**src/rtl/gb_pkg.sv**
```systemverilog
// Shared Game Boy bus definitions: DMA state encoding, fixed addresses and echo-RAM source mapping.
package gb_pkg;

    typedef enum logic [1:0] {
        IDLE,
        SETUP,
        READ,
        WRITE
    } dma_state_t;

    localparam logic [15:0] ADDR_DMA      = 16'hFF46;
    localparam logic [15:0] ADDR_OAM_BASE = 16'hFE00;
    localparam logic [15:0] ADDR_HRAM_LO  = 16'hFF80;
    localparam logic [15:0] ADDR_HRAM_HI  = 16'hFFFE;
    localparam int          OAM_LEN       = 160;

    // Pages E0..FF alias work RAM at C0..DF.
    function automatic logic [7:0] map_src(input logic [7:0] s);
        return (s >= 8'hE0) ? (s - 8'h20) : s;
    endfunction

endpackage

```
**src/rtl/oam_dma_controller.sv**
```systemverilog
// OAM DMA engine and CPU/DMA bus arbiter between the CPU and memory_controller.
// One byte per READ/WRITE pair; HRAM-window CPU cycles pre-empt the DMA, other CPU traffic is blocked while busy.
module oam_dma_controller
    import gb_pkg::*;
#(
    parameter logic [15:0] REG_ADDR = ADDR_DMA,
    parameter logic [15:0] OAM_BASE = ADDR_OAM_BASE,
    parameter int          LENGTH   = OAM_LEN,
    parameter logic [15:0] HRAM_LO  = ADDR_HRAM_LO,
    parameter logic [15:0] HRAM_HI  = ADDR_HRAM_HI
) (
    input  logic        clock,
    input  logic        reset_n,
    input  logic [15:0] A_cpu,
    input  logic [7:0]  Do_cpu,
    output logic [7:0]  Di_cpu,
    input  logic        rd_cpu_n,
    input  logic        wr_cpu_n,
    output logic [15:0] A,
    output logic [7:0]  Do,
    input  logic [7:0]  Di,
    output logic        rd_n,
    output logic        wr_n,
    output logic        busy
);

    localparam logic [7:0] LAST_IDX = 8'(LENGTH - 1);

    dma_state_t state_q, state_d;
    logic [7:0] src_q, src_d;
    logic [7:0] idx_q, idx_d;
    logic [7:0] data_q, data_d;
    logic       wr_prev_q;

    logic reg_hit, hram_hit, cpu_owns, reg_wr_start;

    assign reg_hit      = (A_cpu == REG_ADDR);
    assign hram_hit     = (A_cpu >= HRAM_LO) && (A_cpu <= HRAM_HI);
    assign cpu_owns     = (!rd_cpu_n || !wr_cpu_n) && hram_hit;
    // Edge-detect the write strobe so a multi-cycle CPU write starts only one transfer.
    assign reg_wr_start = !wr_cpu_n && wr_prev_q && reg_hit;
    assign busy         = (state_q != IDLE);

    always_ff @(posedge clock) begin
        if (!reset_n) begin
            state_q   <= IDLE;
            src_q     <= 8'h00;
            idx_q     <= 8'h00;
            data_q    <= 8'h00;
            wr_prev_q <= 1'b1;
        end else begin
            state_q   <= state_d;
            src_q     <= src_d;
            idx_q     <= idx_d;
            data_q    <= data_d;
            wr_prev_q <= wr_cpu_n;
        end
    end

    always_comb begin
        state_d = state_q;
        src_d   = src_q;
        idx_d   = idx_q;
        data_d  = data_q;
        if (reg_wr_start) begin
            src_d   = Do_cpu;
            idx_d   = 8'h00;
            state_d = SETUP;
        end else if (!cpu_owns) begin
            case (state_q)
                SETUP: state_d = READ;
                READ: begin
                    data_d  = Di;
                    state_d = WRITE;
                end
                WRITE: begin
                    idx_d   = idx_q + 8'd1;
                    state_d = (idx_q == LAST_IDX) ? IDLE : READ;
                end
                default: state_d = state_q;
            endcase
        end
    end

    always_comb begin
        A      = A_cpu;
        Do     = Do_cpu;
        rd_n   = 1'b1;
        wr_n   = 1'b1;
        Di_cpu = Di;
        if (reg_hit) begin
            Di_cpu = src_q;
        end else if (state_q == IDLE || cpu_owns) begin
            rd_n = rd_cpu_n;
            wr_n = wr_cpu_n;
        end else begin
            // Blocked CPU reads see an open bus; blocked writes simply vanish.
            Di_cpu = 8'hFF;
            if (state_q == READ) begin
                A    = {map_src(src_q), idx_q};
                rd_n = 1'b0;
            end else if (state_q == WRITE) begin
                A    = OAM_BASE + {8'h00, idx_q};
                Do   = data_q;
                wr_n = 1'b0;
            end
        end
    end

endmodule

```
**config.mk**
```make
export PLATFORM = ihp-sg13g2
export DESIGN_NAME = oam_dma_controller
export DESIGN_NICKNAME = d
export VERILOG_FILES = /design/src/rtl/gb_pkg.sv /design/src/rtl/oam_dma_controller.sv
export SDC_FILE = /design/constraint.sdc
export NUM_CORES = 1
export LEC_CHECK = 0
export BUFFER_PORTS_ARGS = -buffer_cell sg13g2_buf_2
export CORE_MARGIN = 22
export CORE_UTILIZATION = 47
export DETAILED_ROUTE_END_ITERATION = 8
export GPL_TIMING_DRIVEN = 1
export PLACE_DENSITY = 0.78
export RECOVER_POWER = 50
export SLEW_MARGIN = 20
export SYNTH_ARGS = -nofsm -noshare
export SYNTH_HDL_FRONTEND = slang
export SYNTH_SLANG_ARGS = --single-unit
```
**constraint.sdc**
```tcl
create_clock -name clock -period 1.2 [get_ports clock]
set_input_delay 0.06 -clock clock [delete_from_list [all_inputs] [get_ports clock]]
set_output_delay 0.06 -clock clock [all_outputs]
set_load 0.02 [all_outputs]
```
==> metrics.md, run 1 <==
| Metric | Value |
|---|---|
| Status | completed |
| F_max | 863 MHz |
| I/O pin count | 71 |
| Worst-margin pin slew | 0.236 ns |
| Critical path's largest stage delay | 0.22 ns |
| # rows | 22 |
| Unique masters post-synth | 31 |
| Register area | 1330 um^2 |
| Reg2Reg Depth | 7 |
| Final period utilization | 0.966 |
| CP Capture Type | primary output |
| Final Max Slew Viols | 0 |
| Clock sink count | 27 |
| Clock Path Buffers | 2 |
| Leakage | 168 nW |
| Class of the worst hold path | in2reg |
| Clock power share | 0.171 |
| Fraction of layout cells with a size suffix above 1 | 0.281 |
| Hold path start | wr_cpu_n |
| Reg2reg end | data_q[0] |
| Pwr/cell area | 435 nW/um^2 |
| Critical path's top delay family | buffers and inverters |
| Chip Width | 129 um |
| I/O Buffers | 70 |
| Hold Path End | wr_prev_q |
| Initial Util | 0.486 |
| Core Box Area | 7070 um^2 |
| Commonest cells post-synth | a21oi_1, nand2_1, dfrbpq_1, and2_1, nor3_1 |
| Maximum clock skew at final layout | 0.00696 ns |
| Setup TNS | 0 ns |
| Gpl congestion | 0.515 |
| First-pass GRT wire length | 13.2 mm |
| Gate Count Post-Synth | 246 |
| H-tree depth | 2 |
| Pins over their fanout limit | 0 |
| Post-cts hold buffer count | 0 |
| CTS clk-pin slew, worst paths | 0.05 ns |
| Max-cap violations | 0 |
| GRT Total Usage | 0.0722 |
| Critical path cell sequence | inv_4 -> a21o_2 -> nor3_2 -> buf_8 -> mux2_1 -> buf_2 |
| TAP cells | 0 |
| Switching pwr | 477 uW |
| Sequential fraction of the synthesis area | 0.385 |
| Die height | 129 um |
| Synth area leaders | dfrbpq_1, mux2_1, a21oi_1 |
| Root Buffer | buf_4 |
| Most common cell in the netlist | a21oi_1 |
| Final min period | 1.16 ns |
| Initial antenna violation count | 0 |
| Metal3 wire length | 3.72 mm |
| DIE AREA | 16,800 um^2 |
| Hold Path Cell Cnt | 2 |
| Syn avg cell area | 14.0 um^2 |
| Largest net degree at the start of global routing | 9 |
| Critical Path Start Type | register |
| Nets | 421 |
| Area Growth Syn to Fin | 39.8% |
| Starting DRT DRC Count | 105 |
| Yosys top cell area share | 0.385 |
| Combinational power share | 0.230 |
| Most area-hungry cell type in the Yosys netlist | dfrbpq_1 |
| Sequential power share | 0.598 |
| First-pass detailed-route iteration total | 4 |
| Final Worst Setup Slack | 0.0406 ns |
| Avg Vias per Cell | 5.43 |
| Pint | 1.61 mW |
| Synthesis warning total | 1 |
| Worst Path Arrival | 1.10 ns |
| Mapped cell area | 3430 um^2 |
| Worst VDD drop | 4200 uV |
| Worst Path Required | 1.14 ns |
| Post-DRT Antenna Nets | 0 |
| Worst-path fanout max | 8 |
| Ant. Diodes | 0 |
| Total grt overflow | 0 |
| Origin of the critical flop-to-flop path | state_q[1] |
| DR vias | 2,087 |
| Register bit total from synthesis | 27 |
| CTS tree | built |
| Metal2 wire length | 5.09 mm |
| Worst-skew pair later-pin latency | 0.20 ns |
| Vias in the first global route | 2,045 |
| Final WL | 9.09 mm |
| Detailed-placement wirelength estimate | 7.46 mm |
| Routed length on Metal4 | 252 um |
| DRC Markers | 0 |
| Final setup viols | 0 |
| Unrepaired setup endpoints after global routing | yes |
| Fill cell count | 368 |
| Post-DR wirelength/cell | 23.7 um |
| Inserted Clock Buffers | 5 |
| Compound-gate portion of the synthesized area | 0.147 |
| Pre-CTS WS | 0.00742 ns |
| Switching part of the total | 0.228 |
| XOR/XNOR Fraction of Synth Area | 0.00423 |
| Simple-gate share of the synthesized area | 0.324 |
| Post-synthesis mux area share | 0.0845 |
| Primary FF master, synth | dfrbpq_1 |
| Critical path class | reg2out |
| FF-to-FF setup slack | 0.12 ns |
| CP bufs+invs | 3 |
| Largest family of logic cells by synthesized area | simple AND/OR/NAND/NOR gates |
| Final hold viol count | 0 |
| Slowest CP cell | dfrbpq_2 |
| Relative slew slack | 0.906 |
| Multi-input logic area | 1950 um^2 |
==> power groups by stage <==
stage | Clock [mW] | Sequential, mW | Combinational (mW)
after global routing | 0.394 | 1.25 | 0.519
after detailed placement | 0 | 1.27 | 0.455
after global placement | 0 | 1.26 | 0.449
after floorplan | 0 | 1.26 | 0.243
after CTS | 0.366 | 1.25 | 0.463
final | 0.358 | 1.25 | 0.482
==> area by class of cell <==
type                    count  area share
clock inverters             1     0.00113
tie cells                  27      0.0408
flip-flops and latches     27       0.276
inverters                  14      0.0181
repair buffers            119       0.242
clock buffers               5      0.0151
multi-input cells         191       0.407
==> routing by layer <==
metal	vias to the layer above	GRT usage	share of wire
Metal1	1119	-	-
Metal2	904	0.191	0.56
Metal3	61	0.108	0.41
Metal4	3	0	0.028
Metal5	-	0	0.0028
==> cells by family after synthesis <==
logic type             after synthesis
AND/OR/NAND/NOR                    122
XOR/XNOR                             1
other                                1
flip-flops                          27
multiplexers                        16
AO/OA/AOI/OAI                       52
buffers and inverters               27
==> how the worst max path moves through the flow <==
| stage | start | to | slack [ns] | depth (start not counted) |
|---|---|---|---|---|
| after floorplan | A_cpu[4] | data_q[0] | 0.03 | 6 |
| after global placement | A_cpu[4] | Di_cpu[4] | 0.03 | 8 |
| after detailed placement | A_cpu[13] | A[3] | 0.007 | 9 |
| after CTS | state_q[1] | Do[1] | 0.004 | 6 |
| after global routing | state_q[1] | Do[1] | -0.02 | 6 |
| final | state_q[1] | Do[1] | 0.04 | 6 |
==> placed cells by master (no fill, tap or decap), types with 4 or more instances in the layout <==
cell and n:
a21oi_1 30, mux2_1 16, dfrbpq_1 25, inv_1 13
and2_1 19, buf_1 30, nand3_1 12, buf_4 6
nor3_2 4, buf_2 79, o21ai_1 14, nand2_1 28
nor2_1 13, buf_8 9, nand4_1 4, or3_1 4
nand2b_1 11, nor3_1 15, tiehi 27
==> state kept, by name (all words and copies together), names as in the netlist <==
signal / flops
data_q: 8
idx_q: 8
src_q: 8
state_q: 2
wr_prev_q: 1
==> worst register-to-register path, stage delays in order, from the launching register on <==
cell	delay, ns
dfrbpq_2	0.22
inv_4	0.03
a21o_2	0.14
buf_4	0.09
buf_2	0.08
nor3_2	0.11
buf_8	0.12
mux2_1	0.16
==> metrics by stage <==
stage	instances	power, mW	hold WS [ns]	util	instance area [um^2]
CTS	377	2.08	0.0387	0.660	4660
detailed placement	368	1.72	0.253	0.643	4540
finish	384	2.09	0.0378	0.680	4800
floorplan	272	1.50	0.157	-	3620
global placement	368	1.71	0.245	0.643	4540
global route	384	2.16	0.0341	0.680	4800
==> repair_timing <==
action | 4_1_cts | 5_1_grt
setup buffers | 3 | 7
setup endpoints to repair | 22 | 31
resized for setup | 5 | 16
pin swaps | 1 | 5
endpoints found under the hold margin | 0 | 0
(Power assumes the default switching activity.)
==> run 2, diff against run 1 <==
- CORE_UTILIZATION: 47 -> 25
- PLACE_DENSITY: 0.78 -> unset
==> metrics.md, run 2 (synthesis gave the netlist of run 1 again) <==
| Metric | Value |
|---|---|
| Metal3 wire length | 4.71 mm (+27%) |
| TAP cells | 0 (unchanged) |
| Final min period | 1.21 ns (+0.0515 ns) |
| Critical path cell sequence | inv_2 -> a21o_1 -> buf_2 -> nor3_2 -> buf_8 -> mux2_1 -> buf_8 |
| Crit path from | state_q[1] |
| Max-cap violations | 0 (unchanged) |
| Status | complete, but fails checks |
| Failing checks | setup timing |
| Area Growth Syn to Fin | 60.6% |
| H-tree depth | 2 (unchanged) |
| Vias in the first global route | 2,307 (+13%) |
| Leakage | 516 nW (+210%) |
| Pwr/cell area | 399 nW/um^2 (-8.4%) |
| CP Capture Type | primary output |
| # rows | 30 (+36%) |
| Starting DRT DRC Count | 115 (+9.5%) |
| FF-to-FF setup slack | 0.05 ns (-0.07 ns) |
| Worst Path Arrival | 1.15 ns (+0.05 ns) |
| Nets | 452 (+7.4%) |
| Unrepaired setup endpoints after global routing | yes |
| Avg Vias per Cell | 5.39 (-0.82%) |
| Final Worst Setup Slack | -0.0108 ns (-0.0515 ns) |
| Final Max Slew Viols | 0 (unchanged) |
| Final cell count without fillers | 415 (+8.1%) |
| Critical path class | reg2out |
| Worst Path Required | 1.14 ns (about the same) |
| Worst-path fanout max | 8 (unchanged) |
| Commonest non-fill, non-tap cell in the layout | buf_2 |
| Total grt overflow | 0 (unchanged) |
| GRT Total Usage | 0.0506 (-0.0215) |
| Commonest non-fill, non-tap cells in the layout | buf_2, buf_1, tiehi |
| Slowest CP cell | dfrbpq_2 |
| Placed Cells | 384 (+4.3%) |
| Core Box Area | 13,300 um^2 (+88%) |
| Critical Path Start Type | register |
| Final setup viols | 5 (+5) |
| Final hold viol count | 0 (unchanged) |
| Worst VDD drop | 4120 uV (-2.0%) |
| Maximum clock skew at final layout | 0.00924 ns (+0.00228 ns) |
| First-pass GRT wire length | 14.8 mm (+12%) |
| Cell mode on critical path | buf_8 |
| Inserted Clock Buffers | 5 (unchanged) |
| CTS tree | built |
| Class of the worst hold path | in2reg |
| DIE AREA | 26,000 um^2 (+55%) |
| Top routing layer in use | Metal4 |
| First-pass detailed-route iteration total | 4 (unchanged) |
| Worst-margin pin slew | 0.232 ns (-0.00341 ns) |
| DR vias | 2,237 (+7.2%) |
| Top Registers | data_q (8), idx_q (8), src_q (8) |
| I/O Buffers | 70 (unchanged) |
| Die height | 161 um (+25%) |
| Post-DR wirelength/cell | 25.1 um (+5.9%) |
| Reg2Reg Depth | 8 (+1) |
| Clock sink count | 27 (unchanged) |
| Final WL | 10.4 mm (+14%) |
| Detailed-placement wirelength estimate | 8.05 mm (+7.9%) |
| Reg2reg end | data_q[3] |
| Initial Util | 0.259 (-0.228) |
| Fraction of layout cells with a size suffix above 1 | 0.325 (+0.0441) |
| Final period utilization | 1.01 (+0.0429) |
| Pins over their fanout limit | 0 (unchanged) |
| Relative slew slack | 0.907 (+0.00136) |
| Worst-skew pair later-pin latency | 0.20 ns (about the same) |
| Critical path's largest stage delay | 0.20 ns (-0.02 ns) |
| Worst hold slack | 0.0444 ns (+0.00663 ns) |
| Root Buffer | buf_4 |
| Fill cell count | 868 (+140%) |
| I/O pin count | 71 (unchanged) |
| DRC Markers | 0 (unchanged) |
| Ant. Diodes | 0 (unchanged) |
| CTS clk-pin slew, worst paths | 0.06 ns (about the same) |
| F_max | 826 MHz (-4.2%) |
| Chip Width | 161 um (+25%) |
| Largest net degree at the start of global routing | 9 (unchanged) |
| Clock Path Buffers | 2 (unchanged) |
| Routed length on Metal4 | 349 um (+38%) |
| Gpl congestion | 0.563 (+9.2%) |
| Origin of the critical flop-to-flop path | state_q[1] |
| Post-DRT Antenna Nets | 0 (unchanged) |
| Initial antenna violation count | 0 (unchanged) |
| Metal2 wire length | 5.33 mm (+4.7%) |
| CP Capture Point | Do[6] |
==> run 2: cell count changes in the layout (fill, tap and decap cells not counted), sizes merged <==
cell	before	now
buf	124	155
==> run 2: how the worst min path moves through the flow <==
| stage | from | endpoint | slack, ns | depth (start not counted) |
|---|---|---|---|---|
| after CTS | Do_cpu[3] | src_q[3] | 0.04 | 3 |
| after detailed placement | Do_cpu[7] | src_q[7] | 0.25 | 3 |
| after global placement | Do_cpu[4] | src_q[4] | 0.25 | 3 |
| final | Do_cpu[4] | src_q[4] | 0.04 | 3 |
| after global routing | Do_cpu[4] | src_q[4] | 0.03 | 3 |
| after floorplan | wr_cpu_n | wr_prev_q | 0.16 | 1 |
==> run 2: report_power, final <==
group          internal, mW  total, mW  switching [mW]
clock                 0.157      0.352           0.195
sequential             1.24       1.25         0.00808
combinational         0.302      0.601           0.300
total                  1.70       2.20           0.502
==> run 2: area by class of cell <==
type | count | area (um^2) | share of cell area
flip-flops and latches | 27 | 1320 | 0.240
tie cells | 27 | 196 | 0.0355
multi-input cells | 191 | 2060 | 0.374
clock buffers | 5 | 72.6 | 0.0132
inverters | 14 | 78.0 | 0.0141
repair buffers | 150 | 1780 | 0.323
clock inverters | 1 | 5.44 | 0.000987
==> run 2: critical path, delay by kind of cell (launching register included) <==
kind,cells,cell delay (ns)
buf+inv,4,0.33
compound gates,1,0.13
flops,1,0.20
simple gates,1,0.09
mux,1,0.18
==> run 2: repair_timing <==
action,in CTS,in global routing
gates resized for setup,15,55
setup buffers,17,12
gates cloned,0,0
setup endpoints to repair,33,59
pin swaps,7,16
hold buffers,0,0
==> run 2: layer usage <==
| layer | vias to the layer above | GRT usage |
|---|---|---|
| Metal5 | - | 0 |
| Metal2 | 987 | 0.117 |
| Metal4 | 0 | 0.00141 |
| Metal1 | 1195 | - |
| Metal3 | 55 | 0.0875 |
==> run 2: stage by stage <==
stage | worst slack (ns) | instance area, um^2 | setup TNS [ns] | power, mW | utilization
after floorplan | 0.0267 | 3620 | 0 | 1.50 | -
after global placement | -0.138 | 4680 | -1.32 | 1.74 | 0.352
after detailed placement | -0.216 | 4680 | -3.95 | 1.74 | 0.353
after CTS | -0.0292 | 5020 | -0.152 | 2.13 | 0.378
after global routing | -0.0966 | 5520 | -2.81 | 2.29 | 0.415
final | -0.0108 | 5520 | -0.0205 | 2.20 | 0.415
==> run 3, diff against run 2 <==
- CORE_UTILIZATION: 25 -> 47
- PLACE_DENSITY: unset -> 0.87
==> metrics.md, run 3 (synthesis gave the netlist of run 1 again) <==
| Metric | Value |
|---|---|
| Top Registers | data_q (8), idx_q (8), src_q (8) |
| Worst-margin pin slew | 0.201 ns (-0.0308 ns) |
| CTS clk-pin slew, worst paths | 0.05 ns (about the same) |
| Sequential power share | 0.582 (+0.016) |
| Critical path cell sequence | buf_2 -> nand4_1 -> nor2_2 -> buf_1 -> and4_2 -> buf_8 -> buf_1 -> buf_1 -> a21oi_2 -> buf_8 |
| Post-cts hold buffer count | 0 (unchanged) |
| Pint | 1.65 mW (-3.0%) |
| Root Buffer | buf_4 |
| F_max | 822 MHz (-0.51%) |
| Switching pwr | 498 uW (-0.87%) |
| Die height | 129 um (-20%) |
| Status | complete, but fails checks |
| Post-DRT Antenna Nets | 0 (unchanged) |
| Setup TNS | -0.0329 ns (-0.0123 ns) |
| Pwr/cell area | 425 nW/um^2 (+6.6%) |
| Max-cap violations | 0 (unchanged) |
| Worst-path fanout max | 4 (-4) |
| Commonest non-fill, non-tap cell in the layout | buf_2 |
| Final setup viols | 5 (unchanged) |
| Worst Path Arrival | 1.16 ns (about the same) |
| Chip Width | 129 um (-20%) |
| Leakage | 166 nW (-68%) |
| Nets | 421 (-6.9%) |
| Maximum clock skew at final layout | 0.00710 ns (-0.00213 ns) |
| Core Box Area | 7070 um^2 (-47%) |
| Slowest CP cell | and4_2 |
| Switching part of the total | 0.232 (+0.00381) |
| I/O Buffers | 70 (unchanged) |
| DR vias | 2,325 (+3.9%) |
| Worst-skew pair later-pin latency | 0.20 ns (about the same) |
| Cell mode on critical path | buf_1 |
| Failing checks | setup timing |
| Initial Util | 0.486 (+0.228) |
| Worst Path Required | 1.14 ns (about the same) |
| First-pass detailed-route iteration total | 4 (unchanged) |
| DRC Markers | 0 (unchanged) |
| Clock Path Buffers | 2 (unchanged) |
| Critical path class | in2out |
| Pins over their fanout limit | 0 (unchanged) |
| Placement Cell Area | 4490 um^2 (-4.1%) |
| Metal3 Usage GRT | 0.107 (+0.0199) |
| Critical path's largest stage delay | 0.20 ns (about the same) |
| CP bufs+invs | 6 (+2) |
| I/O pin count | 71 (unchanged) |
| GR Layer Usage Metal4 | 0 (-0.00141) |
| Detailed-placement wirelength estimate | 7.30 mm (-9.2%) |
| Critical Path Start Type | primary input |
| Fraction of layout cells with a size suffix above 1 | 0.331 (+0.00543) |
| Design Area, Final | 5050 um^2 (-8.5%) |
| Final Max Slew Viols | 0 (unchanged) |
| CTS tree | built |
| Inserted Clock Buffers | 5 (unchanged) |
| Combinational power share | 0.251 (-0.022) |
| Total grt overflow | 0 (unchanged) |
| TAP cells | 0 (unchanged) |
| Ant. Diodes | 0 (unchanged) |
| # rows | 22 (-27%) |
| CP Capture Type | primary output |
| GRT Total Usage | 0.0739 (+0.0233) |
| Class of the worst hold path | in2reg |
| Critical path's top delay family | buffers and inverters |
| Metal2 usage | 0.200 (+0.0836) |
| Clock power share | 0.167 (+0.007) |
| Final period utilization | 1.01 (+0.00516) |
| Final WL | 10.1 mm (-2.4%) |
| Post-DR wirelength/cell | 26.4 um (+5.4%) |
| Top Usage Layer GRT | Metal2 |
| Starting DRT DRC Count | 224 (+95%) |
| Clock sink count | 27 (unchanged) |
| Worst VDD drop | 4100 uV (-0.31%) |
| Placed Cells | 365 (-4.9%) |
| Worst hold slack | 0.0333 ns (-0.0111 ns) |
| Final cell count without fillers | 384 (-7.5%) |
| DIE AREA | 16,800 um^2 (-35%) |
| Initial antenna violation count | 0 (unchanged) |
| Final Worst Setup Slack | -0.0170 ns (-0.00619 ns) |
| Gpl congestion | 0.559 (-0.57%) |
| Final hold viol count | 0 (unchanged) |
| First-pass GRT wire length | 13.6 mm (-7.9%) |
| Commonest non-fill, non-tap cells in the layout | buf_2, nand2_1, tiehi, buf_1, dfrbpq_1 |
| Avg Vias per Cell | 6.05 (+12%) |
| Largest net degree at the start of global routing | 9 (unchanged) |
| Final min period | 1.22 ns (+0.00619 ns) |
| H-tree depth | 2 (unchanged) |
| Power Total | 2.14 mW (-2.5%) |
| Unrepaired setup endpoints after global routing | yes |
| Area Growth Syn to Fin | 47.0% |
| Relative slew slack | 0.920 (+0.0123) |
| Vias in the first global route | 2,125 (-7.9%) |
==> run 3: cell types whose count changed in the layout (fill, tap and decap cells not counted), sizes merged <==
cell	before	now
buf	155	124
==> run 3: power by group through the flow <==
stage	Clock, mW	Sequential, mW	Combinational [mW]
finish	0.359	1.25	0.538
global route	0.402	1.25	0.574
CTS	0.368	1.25	0.443
detailed placement	0	1.27	0.437
global placement	0	1.27	0.431
floorplan	0	1.26	0.243
==> run 3: metrics by stage <==
| step | utilization | worst slack [ns] |
|---|---|---|
| 6_report | 0.714 | -0.0170 |
| 5_1_grt | 0.714 | -0.0688 |
| 4_1_cts | 0.651 | 0.00119 |
| 3_5_place_dp | 0.636 | 0.00594 |
| 3_3_place_gp | 0.636 | 0.0448 |
| 2_1_floorplan | - | 0.0267 |
==> run 3: per-layer routing <==
metal   vias up  share of wire  wire length [um]
Metal5        -         0.0013                13
Metal4        2          0.072               734
Metal3      129           0.39              3940
Metal2     1069           0.54              5450
Metal1     1125              -                 -
==> run 3: repair_timing <==
item | in CTS | in global routing
resized for setup | 5 | 49
pin swaps | 0 | 13
endpoints found under the setup margin | 28 | 32
setup buffers | 2 | 12
==> run 3: layout make-up <==
| class | count | area, um^2 |
|---|---|---|
| clock buffers | 5 | 72.6 |
| flip-flops and latches | 27 | 1330 |
| clock inverters | 1 | 5.44 |
| tie cells | 27 | 196 |
| multi-input cells | 191 | 2060 |
| inverters | 14 | 79.8 |
| repair buffers | 119 | 1310 |
| fillers | 319 | 2020 |
==> run 3: final timing paths <==
check             startpoint          to  slack (ns)  depth (start not counted)
setup / recovery   A_cpu[15]   Di_cpu[0]       -0.02                         10
hold / removal       reset_n   wr_prev_q        0.03                          2
setup reg to reg    idx_q[0]  state_q[1]        0.12                          5
hold reg to reg     src_q[5]    src_q[5]        0.34                          2
==> run 3: worst reg2reg max path, delay by kind of cell, from the launching register on <==
family           cells  stage delay, ns
and+or+nand+nor      5            0.72
DFF                  1            0.25
